## src/rtl/pipeline_ctrl_pkg.sv

```systemverilog
// Shared types, encodings and helpers for the pipeline hazard/sequencing controller.
package pipeline_ctrl_pkg;

  typedef logic [4:0] reg_addr_t;

  // Controller FSM states
  typedef enum logic {
    CTL_RUN   = 1'b0,
    CTL_STALL = 1'b1
  } ctl_state_e;

  // EX operand-mux select encodings
  typedef logic [1:0] fwd_sel_t;
  localparam fwd_sel_t FWD_RF  = 2'b00;
  localparam fwd_sel_t FWD_MEM = 2'b01;
  localparam fwd_sel_t FWD_WB  = 2'b10;

  // A producer matches a consumer register only if it writes, is not x0, and the addresses agree
  function automatic logic addr_hit(input logic we, input reg_addr_t rd, input reg_addr_t rs);
    return we && (rd != 5'd0) && (rd == rs);
  endfunction

endpackage

```

## src/rtl/pipeline_ctrl_if.sv

```systemverilog
// Stage register/control fields into the controller and hold/flush/forward controls out.
interface pipeline_ctrl_if #(
  parameter int CNT_W = 32
);
  import pipeline_ctrl_pkg::*;

  reg_addr_t  id_rs1;
  reg_addr_t  id_rs2;
  logic       id_rs1_re;
  logic       id_rs2_re;
  reg_addr_t  ex_rs1;
  reg_addr_t  ex_rs2;
  reg_addr_t  ex_rd;
  logic       ex_we;
  logic       ex_is_load;
  reg_addr_t  mem_rd;
  logic       mem_we;
  reg_addr_t  wb_rd;
  logic       wb_we;
  logic       ex_redirect;

  logic       stall_pc;
  logic       stall_if_id;
  logic       flush_if_id;
  logic       flush_id_ex;
  fwd_sel_t   fwd_a_sel;
  fwd_sel_t   fwd_b_sel;
  logic [CNT_W-1:0] stall_cnt;
  logic [CNT_W-1:0] flush_cnt;

  // Pipeline datapath side: presents stage fields, consumes controls
  modport master (
    output id_rs1, id_rs2, id_rs1_re, id_rs2_re,
    output ex_rs1, ex_rs2, ex_rd, ex_we, ex_is_load,
    output mem_rd, mem_we, wb_rd, wb_we, ex_redirect,
    input  stall_pc, stall_if_id, flush_if_id, flush_id_ex,
    input  fwd_a_sel, fwd_b_sel, stall_cnt, flush_cnt
  );

  // Controller side
  modport slave (
    input  id_rs1, id_rs2, id_rs1_re, id_rs2_re,
    input  ex_rs1, ex_rs2, ex_rd, ex_we, ex_is_load,
    input  mem_rd, mem_we, wb_rd, wb_we, ex_redirect,
    output stall_pc, stall_if_id, flush_if_id, flush_id_ex,
    output fwd_a_sel, fwd_b_sel, stall_cnt, flush_cnt
  );

endinterface

```

## src/rtl/pipeline_ctrl_fwd_unit.sv

```systemverilog
// Per-operand forwarding select: the youngest in-flight producer (EX/MEM) wins over MEM/WB.
module fwd_unit
  import pipeline_ctrl_pkg::*;
(
  input  reg_addr_t rs,
  input  reg_addr_t mem_rd,
  input  logic      mem_we,
  input  reg_addr_t wb_rd,
  input  logic      wb_we,
  output fwd_sel_t  sel
);

  // Priority select; x0 never matches so it always reads the register file
  always_comb begin
    sel = FWD_RF;
    if (addr_hit(mem_we, mem_rd, rs)) begin
      sel = FWD_MEM;
    end else if (addr_hit(wb_we, wb_rd, rs)) begin
      sel = FWD_WB;
    end
  end

endmodule

```

## src/rtl/pipeline_ctrl.sv

```systemverilog
// Hazard and sequencing controller: load-use stalls, redirect flushes, operand
// forwarding selects and saturating debug event counters.
module pipeline_ctrl #(
  parameter int LOAD_STALL = 1,
  parameter int CNT_W      = 32
) (
  input  logic           cpu_clk,
  input  logic           cpu_rst_n,
  pipeline_ctrl_if.slave bus
);
  import pipeline_ctrl_pkg::*;

  // First stall cycle is spent in RUN, so the counter reloads with the remaining cycles minus one
  localparam bit         MULTI_STALL = (LOAD_STALL > 1);
  localparam logic [2:0] LU_RELOAD   = MULTI_STALL ? 3'(LOAD_STALL - 2) : 3'd0;
  localparam logic [CNT_W-1:0] CNT_ONE = {{(CNT_W-1){1'b0}}, 1'b1};

  function automatic logic [CNT_W-1:0] sat_inc(input logic [CNT_W-1:0] v);
    return (&v) ? v : (v + CNT_ONE);
  endfunction

  logic [1:0] rst_sync;
  logic       run_en;
  ctl_state_e state_q, state_d;
  logic [2:0] lu_cnt_q, lu_cnt_d;
  logic       lu_hit;
  logic       ld_we;
  logic       stall_pc, stall_if_id, flush_if_id, flush_id_ex;
  fwd_sel_t   sel_a, sel_b;
  logic [CNT_W-1:0] stall_cnt_q, flush_cnt_q;

  // Reset asserts asynchronously and is released on a clock edge two cycles later
  always_ff @(posedge cpu_clk or negedge cpu_rst_n) begin
    if (!cpu_rst_n) begin
      rst_sync <= 2'b00;
    end else begin
      rst_sync <= {rst_sync[0], 1'b1};
    end
  end

  assign run_en = rst_sync[1];

  assign ld_we  = bus.ex_we & bus.ex_is_load;
  assign lu_hit = (bus.id_rs1_re && addr_hit(ld_we, bus.ex_rd, bus.id_rs1)) ||
                  (bus.id_rs2_re && addr_hit(ld_we, bus.ex_rd, bus.id_rs2));

  fwd_unit u_fwd_a (
    .rs     (bus.ex_rs1),
    .mem_rd (bus.mem_rd),
    .mem_we (bus.mem_we),
    .wb_rd  (bus.wb_rd),
    .wb_we  (bus.wb_we),
    .sel    (sel_a)
  );

  fwd_unit u_fwd_b (
    .rs     (bus.ex_rs2),
    .mem_rd (bus.mem_rd),
    .mem_we (bus.mem_we),
    .wb_rd  (bus.wb_rd),
    .wb_we  (bus.wb_we),
    .sel    (sel_b)
  );

  // FSM state and load-use down-counter
  always_ff @(posedge cpu_clk or negedge cpu_rst_n) begin
    if (!cpu_rst_n) begin
      state_q  <= CTL_RUN;
      lu_cnt_q <= 3'd0;
    end else begin
      state_q  <= state_d;
      lu_cnt_q <= lu_cnt_d;
    end
  end

  // Next state and stall/flush controls; redirect overrides any pending stall
  always_comb begin
    state_d     = state_q;
    lu_cnt_d    = lu_cnt_q;
    stall_pc    = 1'b0;
    stall_if_id = 1'b0;
    flush_if_id = 1'b0;
    flush_id_ex = 1'b0;
    if (run_en) begin
      if (bus.ex_redirect) begin
        flush_if_id = 1'b1;
        flush_id_ex = 1'b1;
        state_d     = CTL_RUN;
        lu_cnt_d    = 3'd0;
      end else begin
        case (state_q)
          CTL_RUN: begin
            if (lu_hit) begin
              stall_pc    = 1'b1;
              stall_if_id = 1'b1;
              flush_id_ex = 1'b1;
              if (MULTI_STALL) begin
                lu_cnt_d = LU_RELOAD;
                state_d  = CTL_STALL;
              end
            end
          end
          CTL_STALL: begin
            stall_pc    = 1'b1;
            stall_if_id = 1'b1;
            flush_id_ex = 1'b1;
            if (lu_cnt_q == 3'd0) begin
              state_d = CTL_RUN;
            end else begin
              lu_cnt_d = lu_cnt_q - 3'd1;
            end
          end
          default: begin
            state_d  = CTL_RUN;
            lu_cnt_d = 3'd0;
          end
        endcase
      end
    end
  end

  // Saturating debug counters: stall cycles and redirect cycles
  always_ff @(posedge cpu_clk or negedge cpu_rst_n) begin
    if (!cpu_rst_n) begin
      stall_cnt_q <= '0;
      flush_cnt_q <= '0;
    end else begin
      if (stall_pc) begin
        stall_cnt_q <= sat_inc(stall_cnt_q);
      end
      if (run_en && bus.ex_redirect) begin
        flush_cnt_q <= sat_inc(flush_cnt_q);
      end
    end
  end

  assign bus.stall_pc    = stall_pc;
  assign bus.stall_if_id = stall_if_id;
  assign bus.flush_if_id = flush_if_id;
  assign bus.flush_id_ex = flush_id_ex;
  assign bus.fwd_a_sel   = run_en ? sel_a : FWD_RF;
  assign bus.fwd_b_sel   = run_en ? sel_b : FWD_RF;
  assign bus.stall_cnt   = stall_cnt_q;
  assign bus.flush_cnt   = flush_cnt_q;

endmodule
```

## src/flat_wrapper.sv

```systemverilog
// flat-port wrapper written by rule: the top's interface ports become plain ports
module pipeline_ctrl_flat import pipeline_ctrl_pkg::*;
#(
  parameter int LOAD_STALL = 1,
  parameter int CNT_W      = 32
)
  (cpu_clk, cpu_rst_n, bus_id_rs1, bus_id_rs2, bus_id_rs1_re, bus_id_rs2_re, bus_ex_rs1, bus_ex_rs2, bus_ex_rd, bus_ex_we, bus_ex_is_load, bus_mem_rd, bus_mem_we, bus_wb_rd, bus_wb_we, bus_ex_redirect, bus_stall_pc, bus_stall_if_id, bus_flush_if_id, bus_flush_id_ex, bus_fwd_a_sel, bus_fwd_b_sel, bus_stall_cnt, bus_flush_cnt);
  pipeline_ctrl_if #(.CNT_W(CNT_W)) bus_i ();
  input  logic cpu_clk;
  input  logic cpu_rst_n;
  input wire logic [$bits(bus_i.id_rs1)-1:0] bus_id_rs1;
  input wire logic [$bits(bus_i.id_rs2)-1:0] bus_id_rs2;
  input wire logic [$bits(bus_i.id_rs1_re)-1:0] bus_id_rs1_re;
  input wire logic [$bits(bus_i.id_rs2_re)-1:0] bus_id_rs2_re;
  input wire logic [$bits(bus_i.ex_rs1)-1:0] bus_ex_rs1;
  input wire logic [$bits(bus_i.ex_rs2)-1:0] bus_ex_rs2;
  input wire logic [$bits(bus_i.ex_rd)-1:0] bus_ex_rd;
  input wire logic [$bits(bus_i.ex_we)-1:0] bus_ex_we;
  input wire logic [$bits(bus_i.ex_is_load)-1:0] bus_ex_is_load;
  input wire logic [$bits(bus_i.mem_rd)-1:0] bus_mem_rd;
  input wire logic [$bits(bus_i.mem_we)-1:0] bus_mem_we;
  input wire logic [$bits(bus_i.wb_rd)-1:0] bus_wb_rd;
  input wire logic [$bits(bus_i.wb_we)-1:0] bus_wb_we;
  input wire logic [$bits(bus_i.ex_redirect)-1:0] bus_ex_redirect;
  output wire logic [$bits(bus_i.stall_pc)-1:0] bus_stall_pc;
  output wire logic [$bits(bus_i.stall_if_id)-1:0] bus_stall_if_id;
  output wire logic [$bits(bus_i.flush_if_id)-1:0] bus_flush_if_id;
  output wire logic [$bits(bus_i.flush_id_ex)-1:0] bus_flush_id_ex;
  output wire logic [$bits(bus_i.fwd_a_sel)-1:0] bus_fwd_a_sel;
  output wire logic [$bits(bus_i.fwd_b_sel)-1:0] bus_fwd_b_sel;
  output wire logic [$bits(bus_i.stall_cnt)-1:0] bus_stall_cnt;
  output wire logic [$bits(bus_i.flush_cnt)-1:0] bus_flush_cnt;
  assign bus_i.id_rs1 = bus_id_rs1;
  assign bus_i.id_rs2 = bus_id_rs2;
  assign bus_i.id_rs1_re = bus_id_rs1_re;
  assign bus_i.id_rs2_re = bus_id_rs2_re;
  assign bus_i.ex_rs1 = bus_ex_rs1;
  assign bus_i.ex_rs2 = bus_ex_rs2;
  assign bus_i.ex_rd = bus_ex_rd;
  assign bus_i.ex_we = bus_ex_we;
  assign bus_i.ex_is_load = bus_ex_is_load;
  assign bus_i.mem_rd = bus_mem_rd;
  assign bus_i.mem_we = bus_mem_we;
  assign bus_i.wb_rd = bus_wb_rd;
  assign bus_i.wb_we = bus_wb_we;
  assign bus_i.ex_redirect = bus_ex_redirect;
  assign bus_stall_pc = bus_i.stall_pc;
  assign bus_stall_if_id = bus_i.stall_if_id;
  assign bus_flush_if_id = bus_i.flush_if_id;
  assign bus_flush_id_ex = bus_i.flush_id_ex;
  assign bus_fwd_a_sel = bus_i.fwd_a_sel;
  assign bus_fwd_b_sel = bus_i.fwd_b_sel;
  assign bus_stall_cnt = bus_i.stall_cnt;
  assign bus_flush_cnt = bus_i.flush_cnt;
  pipeline_ctrl #(.LOAD_STALL(LOAD_STALL), .CNT_W(CNT_W)) u_core (.cpu_clk(cpu_clk), .cpu_rst_n(cpu_rst_n), .bus(bus_i));
endmodule
```

## config.mk

```make
export PLATFORM = asap7
export DESIGN_NAME = pipeline_ctrl_flat
export DESIGN_NICKNAME = d
export VERILOG_FILES = /design/src/rtl/pipeline_ctrl_pkg.sv /design/src/rtl/pipeline_ctrl_if.sv /design/src/rtl/pipeline_ctrl_fwd_unit.sv /design/src/rtl/pipeline_ctrl.sv /design/src/flat_wrapper.sv
export SDC_FILE = /design/constraint.sdc
export NUM_CORES = 1
export LEC_CHECK = 0
export CORE_UTILIZATION = 30
export CORNER = TC
export CTS_CLUSTER_SIZE = 20
export DETAILED_ROUTE_END_ITERATION = 16
export DONT_BUFFER_PORTS = 1
export GPL_ROUTABILITY_DRIVEN = 0
export HOLD_SLACK_MARGIN = 15.0
export SYNTH_ARGS = -nofsm -noshare
export SYNTH_HDL_FRONTEND = slang
export SYNTH_SLANG_ARGS = --single-unit
```

## constraint.sdc

```tcl
# times in ps, capacitances in fF
create_clock -name cpu_clk -period 1100 [get_ports cpu_clk]
set_input_delay 330 -clock cpu_clk [delete_from_list [all_inputs] [get_ports cpu_clk]]
set_output_delay 330 -clock cpu_clk [all_outputs]
set_load 3 [all_outputs]
```

==> flow_summary.yaml, run 1 <==
status:
  status: "complete, no violations"
synth:
  synth_most_common_cell: "INVx1"
  synth_top_cell_by_area: "DFFASRHQNx1"
  ys_types: 27
  syn_area_um2: 59.0
  syn_area_per_cell_um2: 0.151
  synthTopCellsByCount: "INVx1 (77), DFFASRHQNx1 (70), XNOR2x2 (53), OR3x1 (24), NOR2x1 (22)"
  ys_seq_elements: 70
  syn_inst: 392
  synth_top_area_frac: 0.450
  synthFlopType: "DFFASRHQNx1"
  async_reset_ff_frac: 1.00
  yosys_warnings: 1
  yosysSeqAreaShare: 0.450
  ys_top_cells_by_area: "DFFASRHQNx1 (45%), XNOR2x2 (14%), INVx1 (5.7%)"
drt:
  via_count: 3643
  drt_wl_total_um: 1160
  drt-m2-wl_um: 400
  dr.pass1.iters: 3
  drc: 0
  drtIter0Drc: 69
  antenna_left: 0
  detail_route.wl_per_cell_um: 2.01
  wl_m3_um: 520
  avgViaCountPerCell: 6.32
  wl_m4_um: 127
floorplan:
  rows: 51
  initial_core_util: 0.306
  pin_count: 116
  die_w_um: 16.0
  die_h_um: 16.0
  die_area_um2: 257
  core_um2: 193
worst_setup_path:
  worstPathRequired_ps: 770
  crit_path_max_incr_delay_ps: 36
  critPathSlowestCell: "OA211x2"
  r2r_slack_ps: 640
  critPathLaunchType: "input port"
  cp.arrival_ps: 499
  cp_max_fo: 3
  path_cells: "XNOR2x2 -> OA211x2 -> AND4x1 -> OA21x2 -> OAI21x1 -> INVx1"
  crit_type: "in2out"
  endpoint_kind: "output pin"
clocking:
  clockBufferDepth: 2
  clock-root-buffer: "BUFx4"
  postCtsResizedCells: 0
  cts_tree: "done"
  cts_sinks: 70
  cts_hold_buf: 0
  cts-buffers-inserted: 9
  cts.htree.levels: 3
  insertion_delay_ps: 64
  postCtsSetupBuffers: 0
  path_clk_slew_ps: 23
sta:
  max_freq_mhz: 1210
  slew_violations: 0
  setup_violations: 0
  rsz0062_at_grt: "no"
  fin_skew_ps: 3.82
  hold_viol_final: 0
  relSlewSlack: 0.587
  worstMarginPinSlew_ps: 132
  fin_crit_ps: 829
  fin_tns_setup_ps: 0
  finalCritPeriodShare: 0.753
layout:
  layout.nets: 513
  n_antenna_cell: 0
  multi_input_area_um2: 28.3
  synthToLayoutAreaGrowth_pct: 12.1
  ff_latch_area_um2: 26.5
  fillers: 920
  final_area_um2: 66.1
  instances_no_fill: 576
  final_layout_size_suffix_gt1_frac: 0.234
  fin_util: 0.343
placement:
  dp_hpwl_um: 915
  io_buffers: 0
  place_area_um2: 64.3
  dp_cells: 560
pwr:
  p_sw_frac: 0.326
  p_comb_frac: 0.185
  p_int_mw: 0.102
  p_leak_nw: 46.7
  p_total_mw: 0.151
  ir_worst_vdd_uv: 740
  clock_power_share: 0.364
  p_switching_mw: 0.0490
  seqPwrFrac: 0.451
  powerDensity_nw_per_um2: 2280
grt:
  grt_max_degree: 71
  gr-total-overflow: 0
  grt_pass1_wl_um: 1850
  grt_util_all_layers: 0.0563
  grt_pass1_vias: 3605
job:
  cap_violations: 0
worst_hold_path:
  hold_class: "reg2reg"
sequential cells by signal, summed over array words and instances, names as in the netlist:
signal,cells
u_core.bus.flush_cnt,32
u_core.bus.stall_cnt,32
u_core.lu_cnt_q,3
u_core.rst_sync,2
u_core.state_q,1
routing by layer:
layer	track usage	part of all wire	vias to the layer above
M3	0.105	0.45	232
M6	0	0	0
M2	0.107	0.35	1984
M5	0.0344	0.093	0
M4	0.0322	0.11	90
M7	0	0	-
M1	-	-	1337
power by group through the flow:
stage                     Clock [mW]  Combinational [mW]  Sequential (mW)
after global routing          0.0589              0.0295           0.0685
after detailed placement           0              0.0280           0.0698
final                         0.0548              0.0278           0.0680
after CTS                     0.0568              0.0280           0.0680
after floorplan                    0              0.0262           0.0689
after global placement             0              0.0276           0.0695
metrics by stage:
stage / hold WS, ps / worst slack [ps]
finish: 42.4 / 271
global route: 45.0 / 267
CTS: 42.4 / 272
detailed placement: 47.0 / 272
global placement: 46.8 / 273
floorplan: 46.6 / 263
area by class of cell:
| class | instances | share of cell area |
|---|---|---|
| multi-input combinational | 240 | 0.428 |
| sequential | 70 | 0.401 |
| inverter | 77 | 0.0509 |
| tie | 71 | 0.0470 |
| tap | 102 | 0.0450 |
| clock buffer | 12 | 0.0227 |
| clock inverter | 4 | 0.00485 |
layout by cell type, fill, tap and decap left out:
| master | Yosys | layout |
|---|---|---|
| AO21x1 | 8 | 8 |
| AND2x2 | 14 | 14 |
| XNOR2x1 | 10 | 10 |
| DFFASRHQNx1 | 70 | 70 |
| INVx3 | 0 | 3 |
| OA211x2 | 4 | 4 |
| XNOR2x2 | 53 | 53 |
| OR5x1 | 10 | 10 |
| OR4x1 | 18 | 18 |
| NAND3x1 | 2 | 2 |
| AND4x1 | 14 | 14 |
| OR2x2 | 6 | 6 |
| NOR2x1 | 22 | 22 |
| NAND2x1 | 8 | 8 |
| XOR2x2 | 10 | 10 |
| OA21x2 | 5 | 5 |
| BUFx10 | 0 | 2 |
| TIEHIx1 | 1 | 71 |
| INVx1 | 77 | 77 |
| INVx5 | 0 | 1 |
| AND2x4 | 1 | 1 |
| BUFx8 | 0 | 1 |
| OA22x2 | 1 | 1 |
| AOI21x1 | 5 | 5 |
| BUFx4 | 0 | 9 |
| AND3x1 | 14 | 14 |
| OAI21x1 | 10 | 10 |
| OR3x1 | 24 | 24 |
| NAND3x2 | 1 | 1 |
worst max-delay path, delay by kind of cell:
family	cells	cell delay, ps
AO/OA/AOI/OAI	3	85
AND/OR/NAND/NOR	1	17
buffers and inverters	1	34
XOR/XNOR	1	30
kinds of logic after synthesis:
| group | synth area share |
|---|---|
| other cells | 0.000741 |
| simple gates | 0.218 |
| buf+inv | 0.0697 |
| compound gates | 0.0605 |
| flops | 0.450 |
| xor+xnor | 0.201 |
worst paths after layout:
path	depth (start not counted)	startpoint	to
setup / recovery	6	bus_id_rs2[1]	bus_stall_if_id
hold / removal	1	u_core.rst_sync[0]$_DFF_PN0_	u_core.rst_sync[1]$_DFF_PN0_
setup reg to reg	7	u_core.bus.stall_cnt[7]$_DFFE_PN0P_	u_core.bus.stall_cnt[9]$_DFFE_PN0P_
hold reg to reg	1	u_core.rst_sync[0]$_DFF_PN0_	u_core.rst_sync[1]$_DFF_PN0_
max in group asynchronous	0	cpu_rst_n	u_core.rst_sync[0]$_DFF_PN0_
min in group asynchronous	0	cpu_rst_n	u_core.bus.stall_cnt[3]$_DFFE_PN0P_
Power figures use the tool's default switching activity.
==> run 2, diff against run 1 <==
- clock period: 1100 -> 745 ps (I/O delays scaled with it)
==> run 2 against run 1 <==
  * Critical path depth unchanged
  * Largest power group unchanged
  * Count of clock-buffer cells in the layout increased by 1
  * Highest routed layer unchanged
  * Critical endpoint is now bus_stall_pc
  * Critical path type unchanged
  * Combinational power is 47% higher
==> flow_summary.yaml, run 2 (synthesis results as in run 1) <==
drt:
  dr.pass1.iters: 4
  avgViaCountPerCell: 6.39
  drc: 0
  via_count: 3682
  antenna_left: 0
  drtIter0Drc: 85
  detail_route.wl_per_cell_um: 2.00
  drt_wl_total_um: 1150
worst_setup_path:
  crit_type: "in2out"
  critPathLaunchType: "input port"
  endpoint_kind: "output pin"
  cp_max_fo: 3
  cp.arrival_ps: 394
  worstPathRequired_ps: 522
layout:
  synthToLayoutAreaGrowth_pct: 12.3
  fillers: 941
  n_antenna_cell: 0
  layout.nets: 513
  layout_common_cells: "INVx1 (77), TIEHIx1 (71), DFFASRHQNx1 (70), XNOR2x2 (53), OR3x1 (24)"
  layout_commonest_cell: "INVx1"
  final_area_um2: 66.3
  final_layout_size_suffix_gt1_frac: 0.234
clocking:
  cts-buffers-inserted: 9
  cts.htree.levels: 3
  cts_sinks: 70
  postCtsResizedCells: 0
  cts_hold_buf: 0
  path_clk_slew_ps: 23
  postCtsSetupBuffers: 0
  insertion_delay_ps: 66
  cts_tree: "done"
  clockBufferDepth: 2
  clock-root-buffer: "BUFx4"
sta:
  hold_viol_final: 0
  relSlewSlack: 0.591
  setup_violations: 0
  fin_crit_ps: 617
  max_freq_mhz: 1620
  slew_violations: 0
  fin_tns_setup_ps: 0
  hold_ws_ps: 42.9
  finalCritPeriodShare: 0.828
  rsz0062_at_grt: "no"
  worstMarginPinSlew_ps: 131
  fin_skew_ps: 4.53
grt:
  m4_usage: 0.0348
  grt_max_degree: 71
  m2_usage: 0.105
  grt-busiest-layer: "M3"
  grt_util_all_layers: 0.0562
  use_m3: 0.108
  gr-total-overflow: 0
  grt_pass1_vias: 3615
  grt_pass1_wl_um: 1840
status:
  status: "complete, no violations"
floorplan:
  die_w_um: 16.0
  die_area_um2: 257
  die_h_um: 16.0
  core_um2: 193
  rows: 51
  pin_count: 116
  initial_core_util: 0.306
job:
  cap_violations: 0
pwr:
  ir_worst_vdd_uv: 1060
  p_leak_nw: 46.9
  powerDensity_nw_per_um2: 3440
worst_hold_path:
  hold_class: "reg2reg"
placement:
  io_buffers: 0
  place_area_um2: 64.3
  dp_hpwl_um: 910
run 2: routing by layer:
metal | wire length (um) | share of wire
M7 | 0 | 0
M6 | 0 | 0
M5 | 95 | 0.082
M4 | 131 | 0.11
M3 | 534 | 0.46
M2 | 393 | 0.34
run 2: layout make-up:
type	instances	area [um^2]	share of cell area
inverter	77	3.37	0.0508
clock inverter	3	0.262	0.00396
multi-input combinational	240	28.3	0.427
sequential	70	26.5	0.400
tie	71	3.11	0.0469
tap	102	2.97	0.0449
clock buffer	13	1.71	0.0257
run 2: worst max-delay path, cell delays in order:
cell	delay, ps
XNOR2x2	30
OA211x2	36
AND4x1	17
OA21x2	28
OAI21x1	21
INVx1	35
run 2: worst paths after layout:
| check | from | endpoint | slack [ps] | cells past startpoint |
|---|---|---|---|---|
| setup / recovery | bus_id_rs2[1] | bus_stall_pc | 128 | 6 |
| hold / removal | u_core.rst_sync[0]$_DFF_PN0_ | u_core.rst_sync[1]$_DFF_PN0_ | 43 | 1 |
| setup reg to reg | u_core.bus.stall_cnt[7]$_DFFE_PN0P_ | u_core.bus.stall_cnt[9]$_DFFE_PN0P_ | 288 | 7 |
| hold reg to reg | u_core.rst_sync[0]$_DFF_PN0_ | u_core.rst_sync[1]$_DFF_PN0_ | 43 | 1 |
| max in group asynchronous | cpu_rst_n | u_core.bus.flush_cnt[26]$_DFFE_PN0P_ | 568 | 0 |
| min in group asynchronous | cpu_rst_n | u_core.bus.stall_cnt[3]$_DFFE_PN0P_ | 133 | 0 |
run 2: stage by stage:
step / util / instances / power, mW / setup WS [ps]
after global routing: 0.344 / 576 / 0.237 / 124
after floorplan: - / 462 / 0.140 / 121
after detailed placement: 0.334 / 560 / 0.144 / 129
after CTS: 0.344 / 576 / 0.231 / 129
final: 0.344 / 576 / 0.228 / 128
after global placement: 0.334 / 560 / 0.143 / 131
run 2: report_power, final:
group          internal [mW]  switching (mW)
Clock                 0.0449          0.0414
Sequential            0.0916         0.00887
Combinational         0.0187          0.0223
==> run 3, diff against run 2 <==
- ABC_AREA: unset -> 1
- clock period: 745 -> 610 ps (I/O delays scaled with it)
==> run 3 against run 2 <==
  * Clock skew increased by 1.4 ps
  * Design area increased by 31%
  * Register-to-register slack got worse by 81 ps
  * Critical path type unchanged
  * Critical endpoint is now bus_stall_if_id
==> flow_summary.yaml, run 3 <==
status:
  status: "complete, no violations"
sta:
  hold_viol_final: 0
  fin_tns_setup_ps: 0
  fin_crit_ps: 510
  finalCritPeriodShare: 0.837
  slew_violations: 0
  rsz0062_at_grt: "no"
  worstMarginPinSlew_ps: 169
  relSlewSlack: 0.473
  fin_skew_ps: 5.89
  max_freq_mhz: 1960
  setup_violations: 0
clocking:
  postCtsResizedCells: 0
  path_clk_slew_ps: 24
  cts_tree: "done"
  clockBufferDepth: 2
  cts-buffers-inserted: 9
  insertion_delay_ps: 66
  clock-root-buffer: "BUFx4"
  cts_sinks: 70
  postCtsSetupBuffers: 0
  cts.htree.levels: 3
  cts_hold_buf: 0
synth:
  synthFlopType: "DFFASRHQNx1"
  synth-simple-area-share: 0.328
  synth_comb_area_leader: "simple AND/OR/NAND/NOR gates"
  synth_top_area_frac: 0.330
  syn_area_per_cell_um2: 0.134
  synth_compound_area_frac: 0.137
  yosysSeqAreaShare: 0.330
  yosys_warnings: 1
  async_reset_ff_frac: 1.00
  ys_types: 34
  syn_inst: 600
  synthTopCellsByCount: "INVx1 (94), NOR2x1 (94), DFFASRHQNx1 (70), AOI21x1 (56), XOR2x2 (54)"
  synth_top_cell_by_area: "DFFASRHQNx1"
  synth_adder_area_share: 0
  syn_area_um2: 80.3
  synthXorXnorAreaFrac: 0.122
  ys_top_cells_by_area: "DFFASRHQNx1 (33%), XOR2x2 (11%), NOR2x1 (10%)"
  ys_seq_elements: 70
worst_setup_path:
  cp_max_fo: 3
  endpoint_kind: "output pin"
  critPathLaunchType: "input port"
  cp.arrival_ps: 327
  r2r_cells: 10
  worstPathRequired_ps: 427
  crit_type: "in2out"
layout:
  synthToLayoutAreaGrowth_pct: 8.31
  instances_no_fill: 791
  n_antenna_cell: 0
  layout_common_cells: "INVx1 (94), NOR2x1 (94), TIEHIx1 (71), DFFASRHQNx1 (70), AOI21x1 (56)"
  fin_util: 0.329
  final_layout_size_suffix_gt1_frac: 0.192
  layout.nets: 711
drt:
  highest_layer: "M5"
  drtIter0Drc: 58
  dr.pass1.iters: 2
  wl_m4_um: 150
  drt_wl_total_um: 1550
  wl_m3_um: 734
  via_count: 4942
  drc: 0
  detail_route.wl_per_cell_um: 1.96
  drt-m2-wl_um: 575
  avgViaCountPerCell: 6.25
  antenna_left: 0
grt:
  grt_pass1_vias: 4724
  grt_util_all_layers: 0.0564
  gr-total-overflow: 0
  grt_pass1_wl_um: 2440
  grt_max_degree: 71
placement:
  dp_hpwl_um: 1210
  io_buffers: 0
  dp_cells: 776
floorplan:
  core_um2: 264
  die_w_um: 18.4
  die_area_um2: 337
  die_h_um: 18.4
  initial_core_util: 0.304
  pin_count: 116
  rows: 60
pwr:
  powerDensity_nw_per_um2: 4190
  p_leak_nw: 57.2
  p_total_mw: 0.365
  ir_worst_vdd_uv: 1450
job:
  cap_violations: 0
worst_hold_path:
  whs_path_depth: 1
  hold_class: "reg2reg"
## run 3: changes by cell type in the layout (fill, tap and decap cells not counted), moves of 12 or more
cell     before  now
OR4x1        18    3
AND4x1       14    2
OR3x1        24    5
NOR2x1       22   94
NAND2x1       8   42
INVx1        77   94
NAND3x1       2   14
XOR2x2       10   54
AOI21x1       5   56
NOR3x1        0   30
XNOR2x2      53    7
## run 3: cell families (layout without fill, tap and decap cells)
group,Yosys count,in the layout
flip-flops,70,70
XOR/XNOR,61,61
AO/OA/AOI/OAI,98,98
other,1,71
buffers and inverters,122,123
AND/OR/NAND/NOR,248,248
## run 3: metrics by stage
stage | hold WS [ps] | cell area [um^2] | setup WS (ps)
2_1_floorplan | 46.6 | 83.4 | 33.5
3_3_place_gp | 46.6 | 85.5 | 96.2
3_5_place_dp | 47.1 | 85.5 | 94.9
4_1_cts | 46.2 | 87.0 | 94.8
5_1_grt | 46.7 | 87.0 | 87.2
6_report | 46.1 | 87.0 | 99.5
## run 3: path summary, 6_finish.rpt
kind / slack, ps / startpoint / to
setup / recovery: 100 / bus_ex_rd[4] / bus_stall_if_id
hold / removal: 46 / u_core.rst_sync[0]$_DFF_PN0_ / u_core.rst_sync[1]$_DFF_PN0_
setup reg to reg: 207 / u_core.bus.flush_cnt[4]$_DFFE_PN0P_ / u_core.bus.flush_cnt[6]$_DFFE_PN0P_
hold reg to reg: 46 / u_core.rst_sync[0]$_DFF_PN0_ / u_core.rst_sync[1]$_DFF_PN0_
max in group asynchronous: 495 / cpu_rst_n / u_core.bus.flush_cnt[16]$_DFFE_PN0P_
min in group asynchronous: 92 / cpu_rst_n / u_core.bus.stall_cnt[18]$_DFFE_PN0P_
## run 3: area by class of cell
cell class                      count  area (um^2)
Multi-Input combinational cell    407         47.1
Tap cell                          120         3.50
Clock buffer                       10         1.12
Fill cell                        1298          177
Clock inverter                      5        0.408
Tie cell                           71         3.11
Sequential cell                    70         26.5
Timing Repair Buffer                6        0.583
Inverter                          102         4.62
## run 3: critical path, cell delays in order
cell     delay [ps]
INVx1            13
NAND2x1          13
NAND2x1          13
NOR2x1           16
NAND2x1          18
NOR2x1           13
OAI21x1          19
AOI21x1          34
## run 3: power breakdown
| group | internal [mW] | total [mW] | switching, mW | leakage (nW) |
|---|---|---|---|---|
| Sequential | 0.125 | 0.147 | 0.0223 | 11.4 |
| Combinational | 0.0500 | 0.128 | 0.0782 | 44.0 |
| Clock | 0.0372 | 0.0894 | 0.0522 | 1.84 |
| Total | 0.212 | 0.365 | 0.153 | 57.2 |
## run 3: routing by layer
metal | up-vias | track usage
M1 | 1934 | -
M2 | 2722 | 0.113
M3 | 206 | 0.113
M4 | 80 | 0.0308
M5 | 0 | 0.0209
M6 | 0 | 0
M7 | - | 0
